File: src/rtl/fsk_pkg.sv
// Shared FSK carrier constants and the decoder's run-class / state types.
package fsk_pkg;

  localparam int DEF_MARK_RUN  = 4;
  localparam int DEF_SPACE_RUN = 8;

  typedef enum logic [1:0] {MARK, SPACE, INVALID} run_class_t;
  typedef enum logic [1:0] {IDLE, ACQ, TRACK} dec_state_t;

  // A run belongs to a carrier class when it lies within +/- tol of that class's nominal length.
  function automatic run_class_t classify(input int len, input int mark_run,
                                          input int space_run, input int tol);
    run_class_t cls;
    cls = INVALID;
    if (len >= mark_run - tol && len <= mark_run + tol) begin
      cls = MARK;
    end else if (len >= space_run - tol && len <= space_run + tol) begin
      cls = SPACE;
    end
    return cls;
  endfunction

endpackage

File: src/rtl/fsk_run_meter.sv
// Line synchronizer, registered transition detect and saturating run-length counter.
module fsk_run_meter #(
  parameter int SILENCE_CYCLES = 12,
  parameter int CW             = $clog2(SILENCE_CYCLES + 1)
) (
  input  logic          clk,
  input  logic          rst_n,
  input  logic          line_i,
  output logic          edge_o,
  output logic [CW-1:0] run_len_o,
  output logic          silence_o
);

  localparam logic [CW-1:0] SIL_MAX = CW'(SILENCE_CYCLES);

  logic          sync1_q, sync1_d;
  logic          sync2_q, sync2_d;
  logic          prev_q, prev_d;
  logic          edge_q, edge_d;
  logic [CW-1:0] cnt_q, cnt_d;

  always_comb begin
    sync1_d = line_i;
    sync2_d = sync1_q;
    prev_d  = sync2_q;
    edge_d  = sync2_q ^ prev_q;
    // The counter restarts at 1 so that it reads exactly L in the cycle the next edge is seen.
    if (edge_q) begin
      cnt_d = CW'(1);
    end else if (cnt_q == SIL_MAX) begin
      cnt_d = cnt_q;
    end else begin
      cnt_d = cnt_q + CW'(1);
    end
  end

  always_ff @(posedge clk or negedge rst_n) begin
    if (!rst_n) begin
      sync1_q <= 1'b0;
      sync2_q <= 1'b0;
      prev_q  <= 1'b0;
      edge_q  <= 1'b0;
      cnt_q   <= '0;
    end else begin
      sync1_q <= sync1_d;
      sync2_q <= sync2_d;
      prev_q  <= prev_d;
      edge_q  <= edge_d;
      cnt_q   <= cnt_d;
    end
  end

  assign edge_o    = edge_q;
  assign run_len_o = cnt_q;
  assign silence_o = !edge_q && (cnt_q == SIL_MAX);

endmodule

File: src/rtl/fsk_decoder.sv
// FSK line decoder: classifies carrier half-period runs and confirms a code bit after
// CONFIRM_RUNS agreeing runs; tracks carrier presence and per-run symbol errors.
module fsk_decoder
  import fsk_pkg::*;
#(
  parameter int MARK_RUN       = DEF_MARK_RUN,
  parameter int SPACE_RUN      = DEF_SPACE_RUN,
  parameter int TOL            = 1,
  parameter int CONFIRM_RUNS   = 2,
  parameter int SILENCE_CYCLES = 12,
  parameter int MAX_ERR        = 3
) (
  input  logic clk,
  input  logic reset,
  input  logic FSKin,
  output logic codeout,
  output logic code_valid,
  output logic receiving,
  output logic sym_err
);

  localparam int CW = $clog2(SILENCE_CYCLES + 1);
  localparam int EW = $clog2(MAX_ERR + 1);
  localparam logic [CONFIRM_RUNS-1:0][1:0] HIST_CLR = {CONFIRM_RUNS{INVALID}};

  logic          run_edge;
  logic [CW-1:0] run_len;
  logic          silence;

  fsk_run_meter #(
    .SILENCE_CYCLES(SILENCE_CYCLES),
    .CW            (CW)
  ) u_meter (
    .clk      (clk),
    .rst_n    (reset),
    .line_i   (FSKin),
    .edge_o   (run_edge),
    .run_len_o(run_len),
    .silence_o(silence)
  );

  dec_state_t                     state_q, state_d;
  logic [CONFIRM_RUNS-1:0][1:0]   hist_q, hist_d, hist_push;
  logic [EW-1:0]                  err_cnt_q, err_cnt_d;
  logic                           codeout_q, codeout_d;
  logic                           code_valid_q, code_valid_d;
  logic                           sym_err_q, sym_err_d;
  run_class_t                     run_cls;
  logic                           run_match;

  // History holds INVALID in unfilled slots, so "all slots equal" implies enough agreeing runs.
  always_comb begin
    run_cls   = classify(int'(run_len), MARK_RUN, SPACE_RUN, TOL);
    hist_push = hist_q;
    for (int i = CONFIRM_RUNS - 1; i > 0; i--) begin
      hist_push[i] = hist_q[i-1];
    end
    hist_push[0] = run_cls;
    run_match = 1'b1;
    for (int i = 0; i < CONFIRM_RUNS; i++) begin
      if (hist_push[i] != run_cls) run_match = 1'b0;
    end
  end

  always_comb begin
    state_d      = state_q;
    hist_d       = hist_q;
    err_cnt_d    = err_cnt_q;
    codeout_d    = codeout_q;
    code_valid_d = 1'b0;
    sym_err_d    = 1'b0;
    unique case (state_q)
      IDLE: begin
        if (run_edge) begin
          state_d   = ACQ;
          hist_d    = HIST_CLR;
          err_cnt_d = '0;
        end
      end
      ACQ: begin
        if (run_edge) begin
          if (run_cls == INVALID) begin
            sym_err_d = 1'b1;
          end else begin
            hist_d    = hist_push;
            err_cnt_d = '0;
            state_d   = TRACK;
          end
        end else if (silence) begin
          state_d   = IDLE;
          hist_d    = HIST_CLR;
          err_cnt_d = '0;
        end
      end
      TRACK: begin
        if (run_edge) begin
          if (run_cls == INVALID) begin
            sym_err_d = 1'b1;
            hist_d    = HIST_CLR;
            if (err_cnt_q == EW'(MAX_ERR - 1)) begin
              state_d   = ACQ;
              err_cnt_d = '0;
            end else begin
              err_cnt_d = err_cnt_q + EW'(1);
            end
          end else begin
            hist_d    = hist_push;
            err_cnt_d = '0;
            if (run_match) begin
              codeout_d    = (run_cls == MARK);
              code_valid_d = 1'b1;
            end
          end
        end else if (silence) begin
          state_d   = IDLE;
          hist_d    = HIST_CLR;
          err_cnt_d = '0;
        end
      end
      default: begin
        state_d = IDLE;
        hist_d  = HIST_CLR;
      end
    endcase
  end

  always_ff @(posedge clk or negedge reset) begin
    if (!reset) begin
      state_q      <= IDLE;
      hist_q       <= HIST_CLR;
      err_cnt_q    <= '0;
      codeout_q    <= 1'b0;
      code_valid_q <= 1'b0;
      sym_err_q    <= 1'b0;
    end else begin
      state_q      <= state_d;
      hist_q       <= hist_d;
      err_cnt_q    <= err_cnt_d;
      codeout_q    <= codeout_d;
      code_valid_q <= code_valid_d;
      sym_err_q    <= sym_err_d;
    end
  end

  assign codeout    = codeout_q;
  assign code_valid = code_valid_q;
  assign sym_err    = sym_err_q;
  assign receiving  = (state_q != IDLE);

endmodule
File: config.mk
export PLATFORM = asap7
export DESIGN_NAME = fsk_decoder
export DESIGN_NICKNAME = d
export VERILOG_FILES = /design/src/rtl/fsk_pkg.sv /design/src/rtl/fsk_run_meter.sv /design/src/rtl/fsk_decoder.sv
export SDC_FILE = /design/constraint.sdc
export NUM_CORES = 1
export LEC_CHECK = 0
export BUFFER_PORTS_ARGS = -buffer_cell BUFx2_ASAP7_75t_R
export CAP_MARGIN = 10
export CORE_MARGIN = 1
export CORE_UTILIZATION = 31
export CORNER = BC
export DETAILED_ROUTE_END_ITERATION = 7
export SYNTH_ARGS = -nofsm -noshare
export SYNTH_HDL_FRONTEND = slang
export SYNTH_HIERARCHICAL = 1
export SYNTH_MINIMUM_KEEP_SIZE = 0
export SYNTH_SLANG_ARGS = --single-unit
export TNS_END_PERCENT = 1
File: constraint.sdc
# times in ps, capacitances in fF
create_clock -name clk -period 177 [get_ports clk]
set_input_delay 0 -clock clk [delete_from_list [all_inputs] [get_ports clk]]
set_output_delay 0 -clock clk [all_outputs]
set_load 3 [all_outputs]
==> results.cfg, run 1 <==
[worst_setup_path]
crit_path_top_delay_cell = DFFASRHQNx1
cp_common_cell = INVx2
critPathCaptureType = flip-flop
cp_max_fo = 6
crit_path_start_kind = flip-flop
worst-path-buf-inv = 2
path_delay_family = compound AO/OA/AOI/OAI gates
path_cells = INVx2 -> INVx2 -> OR3x2 -> OA21x2 -> OA211x2 -> AO221x2
path_class = flip-flop to flip-flop
worst_path_largest_cell_delay_ps = 48
arrival_ps = 202
critPathRequiredTime_ps = 207
r2r_slack_ps = 5

[finish]
fillCellCount = 219
regArea_um2 = 6.44
final_nets = 138
multi_input_area_um2 = 6.25
drive_gt1_frac = 0.463
fin_util = 0.417
area_growth_pct = 31.1
antenna_cells = 0

[grt]
grt_pass1_vias = 925
track_usage = 0.0403
grt_pass1_wl_um = 389
grt_max_degree = 18
gr-total-overflow = 0

[placed_design]
dp.final_hpwl_um = 176
io_buffers = 6
gp_congestion = 0.476

[worst_hold_path]
hold_path_class = primary input to asynchronous set/reset pin

[die]
io_pins = 7
initial_core_util = 0.318
die_h_um = 8.62
die_w_um = 8.62
rows = 24
core_area_um2 = 42.7
die-area_um2 = 74.3

[clock_tree]
clk_latency_ps = 33
cts_tree = done
cts_buffer_depth = 2
cts-htree-levels = 1
clkSinkCount = 17
clk_transition_reported_paths_ps = 23
cts_buffers = 3
cts_root_buf = BUFx2

[timing]
hold_violations = 0
clock_skew_ps = 2.95
setup_viol = 0
maxSlewHeadroom = 0.826
fin_crit_ps = 172
tns_ps = 0
rsz0062_at_grt = no
fmax_mhz = 5800
tightest_slew_ps = 55.7
period_share = 0.974
drv_slew = 0

[run_status]
status = completed

[routing]
dr.first_iter.drc_count = 10
wl_per_cell_um = 1.21
postRouteAntennaNets = 0
via_per_inst = 5.15
num_vias = 938
routed_wl_um = 221
route.detailed.drc = 0
firstDrtPassIters = 2

[synthesis]
seq_area_frac_synth = 0.475
ys_ff_latch = 17
netlist_area_um2 = 13.6
syn_avg_cell_area_um2 = 0.141
synth_cell_types = 25
synthCells = 96
yosys_warnings = 33

[run]
drv_cap = 0

[power_and_ir_drop]
power-per-cell-area_nw_per_um2 = 28300
ir_worst_vdd_mv = 4.76
p_leak_uw = 0.00898
==> worst reg2reg max path, stage delays in order, from the launching register on <==
cell and delay [ps]:
DFFASRHQNx1 48, INVx2 17, INVx2 6, OR3x2 29
OA21x2 20, OA211x2 24, AO221x2 25
==> final cells by class <==
class                           instances  share of cell area
Sequential cell                        17               0.362
Multi-Input combinational cell         57               0.351
Timing Repair Buffer                   20              0.0876
Tap cell                               48              0.0786
Inverter                               19              0.0532
Tie cell                               17              0.0418
Clock buffer                            4              0.0254
==> kinds of logic after synthesis <==
kind of cell             Yosys count  share of synthesized area
AO/OA/AOI/OAI                     26                      0.211
AND/OR/NAND/NOR                   27                      0.187
adder cells (fa/ha/maj)            1                    0.00967
XOR/XNOR                           3                     0.0365
buffers and inverters             20                     0.0752
other                              2                    0.00644
flip-flops                        17                      0.475
==> layer usage <==
layer / wire length, µm / track usage / vias up
M7: 0 / 0 / -
M6: 0 / 0 / 0
M5: 2 / 0.00627 / 0
M4: 10 / 0.0174 / 4
M3: 123 / 0.0911 / 23
M2: 84 / 0.0788 / 535
M1: - / - / 376
==> registers in the layout, indices dropped and copies added, names as in the netlist <==
| signal | count |
|---|---|
| code_valid | 1 |
| codeout | 1 |
| err_cnt_q | 2 |
| hist_push | 2 |
| state_q | 2 |
| sym_err | 1 |
| u_meter/edge_o | 1 |
| u_meter/prev_d | 1 |
| u_meter/prev_q | 1 |
| u_meter/run_len_o | 4 |
| u_meter/sync1_q | 1 |
==> synth_stat cells <==
cell,number,area [µm²]
AO22x1,2,0.262
AND2x4,1,0.146
MAJx2,1,0.131
AND3x1,3,0.262
AO221x2,1,0.160
AOI21x1,4,0.467
OA21x2,5,0.510
DFFASRHQNx1,17,6.44
TIEHIx1,2,0.0875
OR2x2,4,0.350
INVx2,6,0.350
AND5x1,3,0.350
AO221x1,1,0.146
AO21x1,7,0.612
OA211x2,4,0.467
AND2x2,8,0.700
INVx1,13,0.569
OR3x1,2,0.175
NAND2x1,3,0.262
XOR2x2,2,0.321
OR3x2,2,0.204
OAI21x1,2,0.233
XNOR2x1,1,0.175
NOR2x1,1,0.0875
BUFx4,1,0.102
==> layout by cell type, fill, tap and decap left out <==
| cell | Yosys | routed |
|---|---|---|
| AND2x2 | 8 | 8 |
| AND2x4 | 1 | 1 |
| AND3x1 | 3 | 3 |
| AND5x1 | 3 | 2 |
| AND5x2 | 0 | 1 |
| AO21x1 | 7 | 7 |
| AO221x1 | 1 | 1 |
| AO221x2 | 1 | 1 |
| AO22x1 | 2 | 2 |
| AOI21x1 | 4 | 4 |
| BUFx12 | 0 | 1 |
| BUFx2 | 0 | 16 |
| BUFx3 | 0 | 7 |
| DFFASRHQNx1 | 17 | 17 |
| INVx1 | 13 | 11 |
| INVx2 | 6 | 8 |
| MAJx2 | 1 | 1 |
| NAND2x1 | 3 | 2 |
| NAND2x2 | 0 | 1 |
| NOR2x1 | 1 | 1 |
| OA211x2 | 4 | 4 |
| OA21x2 | 5 | 5 |
| OAI21x1 | 2 | 2 |
| OR2x2 | 4 | 4 |
| OR3x1 | 2 | 2 |
| OR3x2 | 2 | 2 |
| TIEHIx1 | 2 | 17 |
| XNOR2x1 | 1 | 1 |
| XOR2x2 | 2 | 2 |
==> per-stage QoR <==
stage / setup WS [ps] / cells / area [µm²] / hold slack (ps) / total power, µW
after floorplan: 2.11 / 111 / 14.4 / -25.8 / 357
after global placement: 8.79 / 171 / 16.8 / 1.17 / 395
after detailed placement: 4.91 / 171 / 16.8 / 1.12 / 397
after CTS: 2.84 / 182 / 17.7 / 6.60 / 507
after global routing: 0.480 / 182 / 17.8 / 6.29 / 525
final: 4.62 / 182 / 17.8 / 5.79 / 505
==> timing repair <==
item | 4_1_cts | 5_1_grt
hold buffers | 7 | 0
hold endpoints to repair | 18 | 0
gates resized for setup | 0 | 3
endpoints found under the setup margin | 0 | 4
setup buffers | 0 | 0
==> power breakdown <==
group          leakage, µW  total (µW)  internal, µW  switching, µW
clock network     0.000359         107          61.0           46.1
logic              0.00671         218           112            106
registers          0.00191         180           149           30.3
total              0.00898         505           323            182
==> worst paths after layout <==
| kind | end | start | cells past startpoint |
|---|---|---|---|
| worst max-delay path | state_q[0]$_DFFE_PN0P_ | u_meter/run_len_o[3]$_DFFE_PN0P_ | 6 |
| worst min-delay path | state_q[1]$_DFFE_PN0P_ | reset | 4 |
| worst max register to register | state_q[0]$_DFFE_PN0P_ | u_meter/run_len_o[3]$_DFFE_PN0P_ | 6 |
| worst min register to register | u_meter/prev_d$_DFF_PN0_ | u_meter/sync1_q$_DFF_PN0_ | 1 |
| max in group asynchronous | hist_push[3]$_DFFE_PN1P_ | reset | 4 |
| min in group clk | u_meter/sync1_q$_DFF_PN0_ | FSKin | 5 |
Note: power is estimated with default switching activity, not from simulation.
==> run 2, diff against run 1 <==
==> constraint.sdc (replaced) <==
# times in ps, capacitances in fF
create_clock -name clk -period 177 [get_ports clk]
set_input_delay 26.55 -clock clk [delete_from_list [all_inputs] [get_ports clk]]
set_output_delay 26.55 -clock clk [all_outputs]
set_load 3 [all_outputs]
==> run 2 against run 1 <==
Effect of this change:
- hold slack better by 2.8 ps
- sequential share of layout area up 0.60 points
- clock power barely moved
- global-route usage down 0.13 points
- final area decreased by 1.6%
- sequential power is essentially flat
- routed wire length shrank 3.6%
- register-to-register slack about the same
- core utilization is 0.68 points lower
- flip-flop and latch count unchanged
- critical path depth unchanged
- critical endpoint unchanged
==> results.cfg, run 2 (synthesis results as in run 1) <==
[run_status]
status = completed

[power_and_ir_drop]
p_leak_uw = 0.00880
p_int_uw = 321
clkPwrFrac = 0.213
ir_worst_vdd_mv = 4.76
switching_power_uw = 181
pwr-share-comb = 0.430
switching_share = 0.360
p_seq_frac = 0.358
power-per-cell-area_nw_per_um2 = 28700

[worst_setup_path]
critPathRequiredTime_ps = 207
path_class = flip-flop to flip-flop
arrival_ps = 202
critPathCaptureType = flip-flop
r2r_slack_ps = 5
cp_max_fo = 6
crit_path_start_kind = flip-flop

[die]
die-area_um2 = 74.3
die_h_um = 8.62
core_area_um2 = 42.7
io_pins = 7
die_w_um = 8.62
initial_core_util = 0.318
rows = 24

[finish]
layout_common_cells = DFFASRHQNx1, TIEHIx1, BUFx2, INVx1
drive_gt1_frac = 0.446
regArea_um2 = 6.44
multi_input_area_um2 = 6.25
antenna_cells = 0
final_nets = 134
fillCellCount = 219
area_growth_pct = 29.0
largest_reg_flops = 4
final_area_um2 = 17.5

[placed_design]
dp.final_hpwl_um = 176
io_buffers = 6
gp_congestion = 0.476
place_area_um2 = 16.8

[timing]
maxSlewHeadroom = 0.823
hold_violations = 0
rsz0062_at_grt = no
setup_viol = 0
fin_crit_ps = 172
tns_ps = 0
tightest_slew_ps = 56.5
clock_skew_ps = 2.99
fmax_mhz = 5810
drv_slew = 0
period_share = 0.973

[grt]
gr-total-overflow = 0
grt_pass1_vias = 886
grt_pass1_wl_um = 375
grt_max_degree = 18
track_usage = 0.0389

[routing]
num_vias = 918
firstDrtPassIters = 2
wl_per_cell_um = 1.20
postRouteAntennaNets = 0
route.detailed.drc = 0
via_per_inst = 5.16
routed_wl_um = 213
dr.first_iter.drc_count = 5

[clock_tree]
cts_tree = done
post-cts-setup-buffer-count = 0
clk_transition_reported_paths_ps = 23
cts_buffer_depth = 2
clkSinkCount = 17
clk_latency_ps = 33
cts_root_buf = BUFx2
cts_buffers = 3
cts-htree-levels = 1

[worst_hold_path]
hold_path_class = primary input to asynchronous set/reset pin

[run]
drv_cap = 0
## run 2: area by class of cell
cell class | instances | share of cell area
clock buffers | 4 | 0.0258
flip-flops and latches | 17 | 0.368
well taps | 48 | 0.0799
tie cells | 17 | 0.0425
inverters | 19 | 0.0541
repair buffers | 16 | 0.0724
multi-input cells | 57 | 0.357
## run 2: through the flow
step	setup slack (ps)	total power (µW)	instances	utilization	hold WS (ps)
2_1_floorplan	2.11	357	111	-	0.758
5_1_grt	0.617	523	178	0.410	7.04
6_report	4.86	502	178	0.410	8.61
3_5_place_dp	4.91	397	171	0.392	27.7
4_1_cts	2.84	504	177	0.406	0.964
3_3_place_gp	8.79	395	171	0.392	27.7
## run 2: per-layer routing
metal / GRT usage / part of all wire / wire, µm
M7: 0 / 0 / 0
M6: 0 / 0 / 0
M5: 0.00627 / 0.0094 / 2
M4: 0.0180 / 0.042 / 9
M3: 0.0840 / 0.54 / 115
M2: 0.0798 / 0.40 / 85
## run 2: worst paths after layout
path / start / end / cells past startpoint
worst max-delay path: u_meter/run_len_o[3]$_DFFE_PN0P_ / state_q[0]$_DFFE_PN0P_ / 6
max in group asynchronous: reset / hist_push[3]$_DFFE_PN1P_ / 2
min in group clk: FSKin / u_meter/sync1_q$_DFF_PN0_ / 3
worst min-delay path: reset / err_cnt_q[1]$_DFFE_PN0P_ / 2
worst max register to register: u_meter/run_len_o[3]$_DFFE_PN0P_ / state_q[0]$_DFFE_PN0P_ / 6
worst min register to register: u_meter/sync1_q$_DFF_PN0_ / u_meter/prev_d$_DFF_PN0_ / 1
## run 2: worst max-delay path, cell delays in order (launching register included)
cell         delay [ps]
DFFASRHQNx1          48
INVx2                17
INVx2                 6
OR3x2                28
OA21x2               20
OA211x2              24
AO221x2              25
## run 2: what timing repair did
action                                  CTS  global route
hold endpoints to repair                 17             1
endpoints found under the setup margin    0             4
resized for setup                         0             3
hold buffers                              2             1
## run 2: power by group through the flow
| stage | registers, µW | clock network (µW) | logic [µW] |
|---|---|---|---|
| 4_1_cts | 180 | 109 | 215 |
| 3_5_place_dp | 184 | 0 | 213 |
| 3_3_place_gp | 183 | 0 | 212 |
| 5_1_grt | 182 | 114 | 227 |
| 2_1_floorplan | 182 | 0 | 174 |
| 6_report | 180 | 107 | 216 |
==> run 3, diff against run 2 <==
--- a/config.mk
+++ b/config.mk
@@ -13,7 +13,5 @@
 export DETAILED_ROUTE_END_ITERATION = 7
 export SYNTH_ARGS = -nofsm -noshare
 export SYNTH_HDL_FRONTEND = slang
-export SYNTH_HIERARCHICAL = 1
-export SYNTH_MINIMUM_KEEP_SIZE = 0
 export SYNTH_SLANG_ARGS = --single-unit
 export TNS_END_PERCENT = 1
==> run 3 against run 2 <==
Effect of this change:
- via count increased by 2.1%
- die area increased by 2.7%
- routed wire length increased by 3.8%
- sequential power increased by 3%
- critical path depth decreased by 1
- clock skew increased by 0.55 ps
- global-route usage decreased by 0.058 points
- critical endpoint is now hist_push[3]$_DFFE_PN1P_
==> results.cfg, run 3 <==
[run_status]
status = completed

[clock_tree]
cts-htree-levels = 1
cts_buffers = 3
clk_transition_reported_paths_ps = 24
clk_latency_ps = 34
cts_root_buf = BUFx2
cts_tree = done
clkSinkCount = 17
cts_buffer_depth = 2

[synthesis]
synth_common_cells = DFFASRHQNx1, INVx1, AND2x2, AO21x1
syn_avg_cell_area_um2 = 0.141
ys_async_sr_fraction = 1.00
ys_ff_latch = 17
yosys-top-cells-area = DFFASRHQNx1, AND2x2, AO21x1
yosys_warnings = 1
yosysTopAreaCell = DFFASRHQNx1
synth.most_common_cell = DFFASRHQNx1
synthCells = 100
synth_top_area_share = 0.459
netlist_area_um2 = 14.1
seq_area_frac_synth = 0.459
ys.flop_type = DFFASRHQNx1
synth_cell_types = 25

[placed_design]
gp_congestion = 0.510
place_area_um2 = 16.6
placed_cells = 171
io_buffers = 6
dp.final_hpwl_um = 169

[grt]
gr-total-overflow = 0
track_usage = 0.0383
grt_pass1_vias = 892
grt_max_degree = 18
grt_pass1_wl_um = 380

[timing]
rsz0062_at_grt = no
fin_crit_ps = 168
tightest_slew_ps = 62.1
drv_slew = 0
tns_ps = 0
period_share = 0.949
hold_violations = 0
clock_skew_ps = 3.53
maxSlewHeadroom = 0.806
setup_viol = 0
fmax_mhz = 5950

[finish]
drive_gt1_frac = 0.336
fin_util = 0.408
area_growth_pct = 26.0
final_area_um2 = 17.7
layout_common_cells = DFFASRHQNx1, TIEHIx1, INVx1, BUFx2
stdcell_count = 182
largest_reg_flops = 4
fillCellCount = 224
antenna_cells = 0
final_nets = 138

[worst_setup_path]
arrival_ps = 188
endpoint = hist_push[3]$_DFFE_PN1P_
r2r_slack_ps = 9
crit_path_start_kind = flip-flop
r2r-start = u_meter.run_len_o[0]$_DFFE_PN0P_
crit_start = u_meter.run_len_o[0]$_DFFE_PN0P_
critPathRequiredTime_ps = 197
r2r_end = hist_push[3]$_DFFE_PN1P_
critPathCaptureType = flip-flop
path_class = flip-flop to flip-flop
cp_max_fo = 5
rr_worst_depth = 5

[worst_hold_path]
hold_path_class = primary input to asynchronous set/reset pin

[routing]
num_vias = 937
firstDrtPassIters = 2
wl_per_cell_um = 1.21
via_per_inst = 5.15
postRouteAntennaNets = 0
routed_wl_um = 221
route.detailed.drc = 0
dr.first_iter.drc_count = 21

[die]
core_area_um2 = 43.4
initial_core_util = 0.324
die_h_um = 8.73
io_pins = 7
rows = 24
die_w_um = 8.73
die-area_um2 = 76.3

[power_and_ir_drop]
p_leak_uw = 0.00891
power-per-cell-area_nw_per_um2 = 33400
ir_worst_vdd_mv = 4.57
p_total_uw = 592

[run]
drv_cap = 0
run 3: cell types whose count changed in the layout (fill, tap and decap cells not counted), moves of 4 or more:
cell,delta
OA211x2,-4
NAND2x1,+4
AO21x1,+4
AND3x1,+4
AO32x1,+7
INVx2,-6
run 3: how the worst min path moves through the flow:
stage / from / to / slack, ps
6_report: reset / code_valid$_DFF_PN0_ / 7
5_1_grt: reset / code_valid$_DFF_PN0_ / 7
4_1_cts: FSKin / u_meter.sync1_q$_DFF_PN0_ / 0.5
3_5_place_dp: FSKin / u_meter.sync1_q$_DFF_PN0_ / 28
3_3_place_gp: FSKin / u_meter.sync1_q$_DFF_PN0_ / 28
2_1_floorplan: reset / hist_push[3]$_DFFE_PN1P_ / 0.8
run 3: per-layer routing:
layer / track usage / part of all wire / wire, µm
M2: 0.0859 / 0.41 / 91
M6: 0 / 0 / 0
M5: 0.0118 / 0.0090 / 2
M7: 0 / 0 / 0
M4: 0.0113 / 0.063 / 14
M3: 0.0771 / 0.51 / 113
run 3: where the power goes:
part           internal (µW)  switching [µW]
Sequential               156            29.9
Clock                   61.0            48.0
Combinational            157             140
run 3: through the flow:
stage	hold WS (ps)	worst slack, ps
after floorplan	0.758	8.29
after global placement	27.7	8.35
after detailed placement	27.7	7.22
after CTS	0.453	3.95
after global routing	7.09	3.83
final	7.16	9.02
run 3: critical path, stage by stage, from the launching register on:
cell and delay, ps:
DFFASRHQNx1 55, INVx2 13, OR4x1 32, AND2x2 19, AO32x1 24, AOI22x1 11
run 3: logic make-up (layout without fill, tap and decap cells):
kind of cell | Yosys count | after routing | share of synthesized area
buffers and inverters | 19 | 37 | 0.0840
xor gates and xnor gates | 4 | 4 | 0.0456
AOI/OAI and AO/OA | 26 | 26 | 0.195
and+or+nand+nor | 33 | 33 | 0.214
DFF | 17 | 17 | 0.459
other | 1 | 17 | 0.00311
run 3: layout make-up:
| cell class | instances | area [µm²] | area share |
|---|---|---|---|
| Clock buffer | 4 | 0.452 | 0.0255 |
| Inverter | 15 | 0.729 | 0.0412 |
| Multi-Input combinational cell | 63 | 6.39 | 0.360 |
| Sequential cell | 17 | 6.44 | 0.364 |
| Tap cell | 48 | 1.40 | 0.0790 |
| Tie cell | 17 | 0.744 | 0.0420 |
| Timing Repair Buffer | 18 | 1.56 | 0.0881 |
run 3: what timing repair did:
item	CTS	global route
endpoints found under the setup margin	1	2
endpoints found under the hold margin	17	1
resized for setup	0	0
setup buffers	3	1
hold buffers	2	1
